`src/rtl/bubble_sort_pkg.sv`:
```
// Purpose: shared state encoding for the bubble-sort control FSM.
// Contents: STATE_W and one localparam per FSM state (IDLE..DONE).
package bubble_sort_pkg;

    localparam int unsigned STATE_W = 4;

    localparam logic [STATE_W-1:0] S_IDLE   = STATE_W'(0);
    localparam logic [STATE_W-1:0] S_INIT   = STATE_W'(1);
    localparam logic [STATE_W-1:0] S_CHK_I  = STATE_W'(2);
    localparam logic [STATE_W-1:0] S_INC_J  = STATE_W'(3);
    localparam logic [STATE_W-1:0] S_RD_I   = STATE_W'(4);
    localparam logic [STATE_W-1:0] S_RD_J   = STATE_W'(5);
    localparam logic [STATE_W-1:0] S_CMP    = STATE_W'(6);
    localparam logic [STATE_W-1:0] S_WR_I   = STATE_W'(7);
    localparam logic [STATE_W-1:0] S_WR_J   = STATE_W'(8);
    localparam logic [STATE_W-1:0] S_NEXT_J = STATE_W'(9);
    localparam logic [STATE_W-1:0] S_NEXT_I = STATE_W'(10);
    localparam logic [STATE_W-1:0] S_DONE   = STATE_W'(11);

endpackage

```
`src/rtl/bubble_sort_controller.sv`:
```
// Purpose: Moore control FSM for the in-place ascending bubble-sort datapath.
//   Outer index i lives in C1, inner index j in C2; mem[i]/mem[j] swap when mem[j] < mem[i].
// Ports:
//   clk, rst_n            clock, asynchronous active-low reset
//   start                 begin a sort (sampled only in IDLE)
//   CO1, CO2              C1 / C2 hold the last index
//   lt, gt                Reg2 < Reg1 / Reg2 > Reg1 (gt not used for control)
//   S0, S1                address select (0=C1,1=C2) / write-data select (0=Reg1,1=Reg2)
//   Reg1_ld, Reg2_ld      load data registers from memory read data
//   C1_clr/inc/ld         C1 controls (C1_ld tied low)
//   C2_clr/inc/ld         C2 controls (C2_ld copies C1, C2_clr tied low)
//   rd, wr                memory read / write strobes
//   busy, done            busy outside IDLE, one-cycle completion pulse
module bubble_sort_controller
    import bubble_sort_pkg::*;
(
    input  logic clk,
    input  logic rst_n,
    input  logic start,
    input  logic CO1,
    input  logic CO2,
    input  logic lt,
    input  logic gt,
    output logic S0,
    output logic S1,
    output logic Reg1_ld,
    output logic Reg2_ld,
    output logic C1_clr,
    output logic C1_inc,
    output logic C1_ld,
    output logic C2_clr,
    output logic C2_inc,
    output logic C2_ld,
    output logic rd,
    output logic wr,
    output logic busy,
    output logic done
);

    logic [STATE_W-1:0] r_state;
    logic [STATE_W-1:0] w_next;
    logic               w_unused_gt;

    // gt is part of the datapath status bundle but the ordering only needs lt
    assign w_unused_gt = gt;

    // State register
    always_ff @(posedge clk or negedge rst_n) begin
        if (!rst_n) begin
            r_state <= S_IDLE;
        end else begin
            r_state <= w_next;
        end
    end

    // Next-state logic; flags are consumed only in the state that tests them
    always_comb begin
        w_next = r_state;
        case (r_state)
            S_IDLE:   w_next = start ? S_INIT : S_IDLE;
            S_INIT:   w_next = S_CHK_I;
            S_CHK_I:  w_next = CO1 ? S_DONE : S_INC_J;
            S_INC_J:  w_next = S_RD_I;
            S_RD_I:   w_next = S_RD_J;
            S_RD_J:   w_next = S_CMP;
            S_CMP:    w_next = lt ? S_WR_I : S_NEXT_J;
            S_WR_I:   w_next = S_WR_J;
            S_WR_J:   w_next = S_NEXT_J;
            // CO2 reflects j before this state's increment lands
            S_NEXT_J: w_next = CO2 ? S_NEXT_I : S_RD_I;
            S_NEXT_I: w_next = S_CHK_I;
            S_DONE:   w_next = S_IDLE;
            default:  w_next = S_IDLE;
        endcase
    end

    // Output decode: pure function of state
    always_comb begin
        S0      = 1'b0;
        S1      = 1'b0;
        Reg1_ld = 1'b0;
        Reg2_ld = 1'b0;
        C1_clr  = 1'b0;
        C1_inc  = 1'b0;
        C1_ld   = 1'b0;
        C2_clr  = 1'b0;
        C2_inc  = 1'b0;
        C2_ld   = 1'b0;
        rd      = 1'b0;
        wr      = 1'b0;
        busy    = (r_state != S_IDLE);
        done    = 1'b0;
        case (r_state)
            S_INIT:   C1_clr = 1'b1;
            S_CHK_I:  C2_ld  = 1'b1;
            S_INC_J:  C2_inc = 1'b1;
            S_RD_I: begin
                rd      = 1'b1;
                Reg1_ld = 1'b1;
            end
            S_RD_J: begin
                S0      = 1'b1;
                rd      = 1'b1;
                Reg2_ld = 1'b1;
            end
            // mem[i] <= Reg2
            S_WR_I: begin
                S1 = 1'b1;
                wr = 1'b1;
            end
            // mem[j] <= Reg1
            S_WR_J: begin
                S0 = 1'b1;
                wr = 1'b1;
            end
            S_NEXT_J: C2_inc = 1'b1;
            S_NEXT_I: C1_inc = 1'b1;
            S_DONE:   done   = 1'b1;
            default: ;
        endcase
    end

endmodule

```
`config.mk`:
```
export PLATFORM = asap7
export DESIGN_NAME = bubble_sort_controller
export DESIGN_NICKNAME = d
export VERILOG_FILES = /design/src/rtl/bubble_sort_pkg.sv /design/src/rtl/bubble_sort_controller.sv
export SDC_FILE = /design/constraint.sdc
export NUM_CORES = 1
export LEC_CHECK = 0
export BUFFER_PORTS_ARGS = -buffer_cell BUFx3_ASAP7_75t_R
export CAP_MARGIN = 20
export CORE_AREA = 2.5 2.5 6.6 6.8
export CORNER = TC
export CTS_CLUSTER_DIAMETER = 15
export DETAILED_ROUTE_END_ITERATION = 8
export DIE_AREA = 0 0 9.1 9.3
export HOLD_SLACK_MARGIN = 10.0
export PLACE_DENSITY = 0.66
export RECOVER_POWER = 100
export SLEW_MARGIN = 20
export SYNTH_ARGS = -nofsm -noshare
export SYNTH_HDL_FRONTEND = slang
export SYNTH_SLANG_ARGS = --single-unit
```
`constraint.sdc`:
```
# times in ps, capacitances in fF
create_clock -name clk -period 360 [get_ports clk]
set_input_delay 54 -clock clk [delete_from_list [all_inputs] [get_ports clk]]
set_output_delay 54 -clock clk [all_outputs]
set_load 3 [all_outputs]
```
==> impl_metrics.json <==
{
  "num_rows": 15,
  "final_hold_viol_count": 0,
  "p_sw_share_pct": 45.0,
  "root_buffer": "BUFx2",
  "largestRegisters": "r_state x4",
  "synthSimpleGateAreaFrac_pct": 38.6,
  "slew_headroom_pct": 72.8,
  "reg2reg_slack_ps": 144,
  "synth_adder_area_share_pct": 0,
  "cts_sinks": 4,
  "portBuffers": 17,
  "outcome": "finished, final reports clean",
  "vias": 519,
  "tightest_slew_ps": 86.9,
  "synth.ff_latch_count": 4,
  "antenna_cells": 0,
  "synth_compound_area_share_pct": 20.6,
  "cts_max_path_buffers": 2,
  "finalInstanceArea_sq_um": 8.38,
  "worst_r2r_startpoint": "r_state[2]$_DFF_PN0_",
  "core_area_sq_um": 16.4,
  "synth-xor-area-share_pct": 0,
  "endpoint_kind": "primary output",
  "cell_internal_pwr_uw": 86.1,
  "cts_tree": "built",
  "arrival_ps": 251,
  "dp_slack_ps": 91.8,
  "fmax_mhz": 3280,
  "whs_ps": 27.2,
  "viasPerCell": 4.81,
  "slew_violations": 0,
  "finalCriticalPeriod_ps": 305,
  "fill_cells": 126,
  "finalPower_uw": 157,
  "netlist_instances": 57,
  "finalNetCount": 87,
  "start_util_pct": 37.5,
  "synth_comb_area_leader": "simple AND/OR/NAND/NOR gates",
  "clock_latency_ps": 34,
  "yosysSeqAreaShare_pct": 24.6,
  "boundaryPins": 21,
  "grt_max_degree": 12,
  "grt_usage_pct": 2.25,
  "dpl_cell_area_sq_um": 8.28,
  "ys_types": 23,
  "hp-class": "in2async",
  "yosys_warnings": 1,
  "syn_area_sq_um": 6.15,
  "reg2reg_depth": 4,
  "setup-tns-final_ps": 0,
  "grt_pass1_vias": 513,
  "die_area_sq_um": 84.6,
  "die_h_microns": 9.30,
  "numCtsBuffers": 3,
  "fin_util_pct": 51.1,
  "power_frac_clock_pct": 8.5,
  "crit_type": "reg2out",
  "crit_fanout": 10,
  "registers.top_by_ff_count": "r_state",
  "place_congestion": 0.451,
  "fin_crit_sh_pct": 84.8,
  "largest_reg_flops": 4,
  "rsz0062_at_grt": "false",
  "cap_violations": 0,
  "cp_data_required_time_ps": 306,
  "skew_ps": 1.16,
  "p_leak_nw": 6.79,
  "setup_ws_ps": 54.7,
  "clk_pin_slew_worst_paths_ps": 9,
  "die_x_microns": 9.10,
  "post_cts_resized": 0,
  "power_density_nw_per_um2": 18700,
  "drt-total-wl_microns": 152,
  "syn-mean-instance-area_sq_um": 0.108,
  "r2r-end": "r_state[2]$_DFF_PN0_",
  "area_growth_pct": 36.3,
  "wire_per_inst_microns": 1.41,
  "power_switching_uw": 70.5,
  "drive_gt1_share_pct": 50.0,
  "dp.cells": 104,
  "start_kind": "flop",
  "ir_drop_v": 0.00312,
  "pwr-share-seq_pct": 21.5,
  "comb_power_share_pct": 70.0,
  "drtIter0Drc": 25,
  "htreeDepth": 1,
  "ant_nets": 0,
  "grt_pass1_wl_microns": 242,
  "drc": 0,
  "dp_hpwl_microns": 131,
  "firstDrtPassIters": 2,
  "finalSetupViolCount": 0,
  "stdcell_count": 108,
  "overflow": 0
}
==> per-layer routing <==
metal,routed length (microns),part of all wire (%),vias to the layer above,global-route usage (%)
M1,-,-,223,-
M6,0,0,0,0
M5,10,6.6,0,1.34
M3,74,49,28,4.18
M7,0,0,-,0
M2,54,36,254,4.43
M4,12,7.9,14,1.04
==> kinds of logic after synthesis <==
kind of cell	count (synthesis)
buf+inv	13
simple gates	26
flops	4
compound gates	12
other cells	2
==> power groups by stage <==
stage	Combinational [mW]	Clock [mW]	Sequential, mW
3_5_place_dp	0.116	0	0.0344
5_1_grt	0.115	0.0144	0.0347
2_1_floorplan	0.101	0	0.0268
4_1_cts	0.116	0.0134	0.0342
6_report	0.110	0.0133	0.0337
3_3_place_gp	0.115	0	0.0345
==> repair_timing <==
item / 4_1_cts / 5_1_grt
hold buffers: 1 / 0
setup buffers: 0 / 0
endpoints found under the hold margin: 2 / 0
==> final cells by class <==
class,instances,area [sq um],area share (%)
multi-input cells,38,3.65,43.5
flip-flops and latches,4,1.52,18.1
well taps,30,0.875,10.4
repair buffers,20,1.56,18.6
tie cells,6,0.262,3.13
clock buffers,3,0.219,2.61
inverters,7,0.306,3.65
==> worst max path at each step <==
stage,from,endpoint,slack (ps),cells after the start
global placement,r_state[2]$_DFF_PN0_,S0,91,5
floorplan,r_state[0]$_DFF_PN0_,S0,138,5
detailed placement,r_state[2]$_DFF_PN0_,S0,92,5
global route,r_state[0]$_DFF_PN0_,S0,45,5
finish,r_state[2]$_DFF_PN0_,S0,55,5
CTS,r_state[2]$_DFF_PN0_,S0,54,5
==> cells in the mapped netlist <==
| cell type | count | area, sq um |
|---|---|---|
| OR3x1 | 1 | 0.0875 |
| OA211x2 | 2 | 0.233 |
| BUFx2 | 2 | 0.146 |
| BUFx3 | 2 | 0.175 |
| OA21x2 | 1 | 0.102 |
| OR4x1 | 1 | 0.102 |
| BUFx6f | 1 | 0.146 |
| DFFASRHQNx1 | 4 | 1.52 |
| AND2x2 | 8 | 0.700 |
| AND3x1 | 10 | 0.875 |
| BUFx4f | 1 | 0.117 |
| INVx2 | 1 | 0.0583 |
| TIEHIx1 | 1 | 0.0437 |
| AO21x2 | 1 | 0.102 |
| OAI21x1 | 1 | 0.117 |
| AND3x2 | 2 | 0.204 |
| INVx1 | 6 | 0.262 |
| AO21x1 | 5 | 0.437 |
| AO22x1 | 1 | 0.131 |
| NOR2x1 | 3 | 0.262 |
| AO22x2 | 1 | 0.146 |
| TIELOx1 | 1 | 0.0437 |
| AND2x4 | 1 | 0.146 |
==> cell usage in the layout (no fill, tap or decap), types with 3 or more instances in the layout <==
cell type,instances
NOR2x1,3
BUFx2,16
BUFx3,7
AO21x1,5
DFFASRHQNx1,4
AND2x2,8
AND3x1,10
INVx1,7
TIEHIx1,4
==> worst max-delay path, cell delays in order (launching register included) <==
cell and delay, ps:
DFFASRHQNx1 90, NOR2x1 34, AND2x2 28, AO21x1 21
AND2x2 19, BUFx2 23
(Power assumes the default switching activity.)
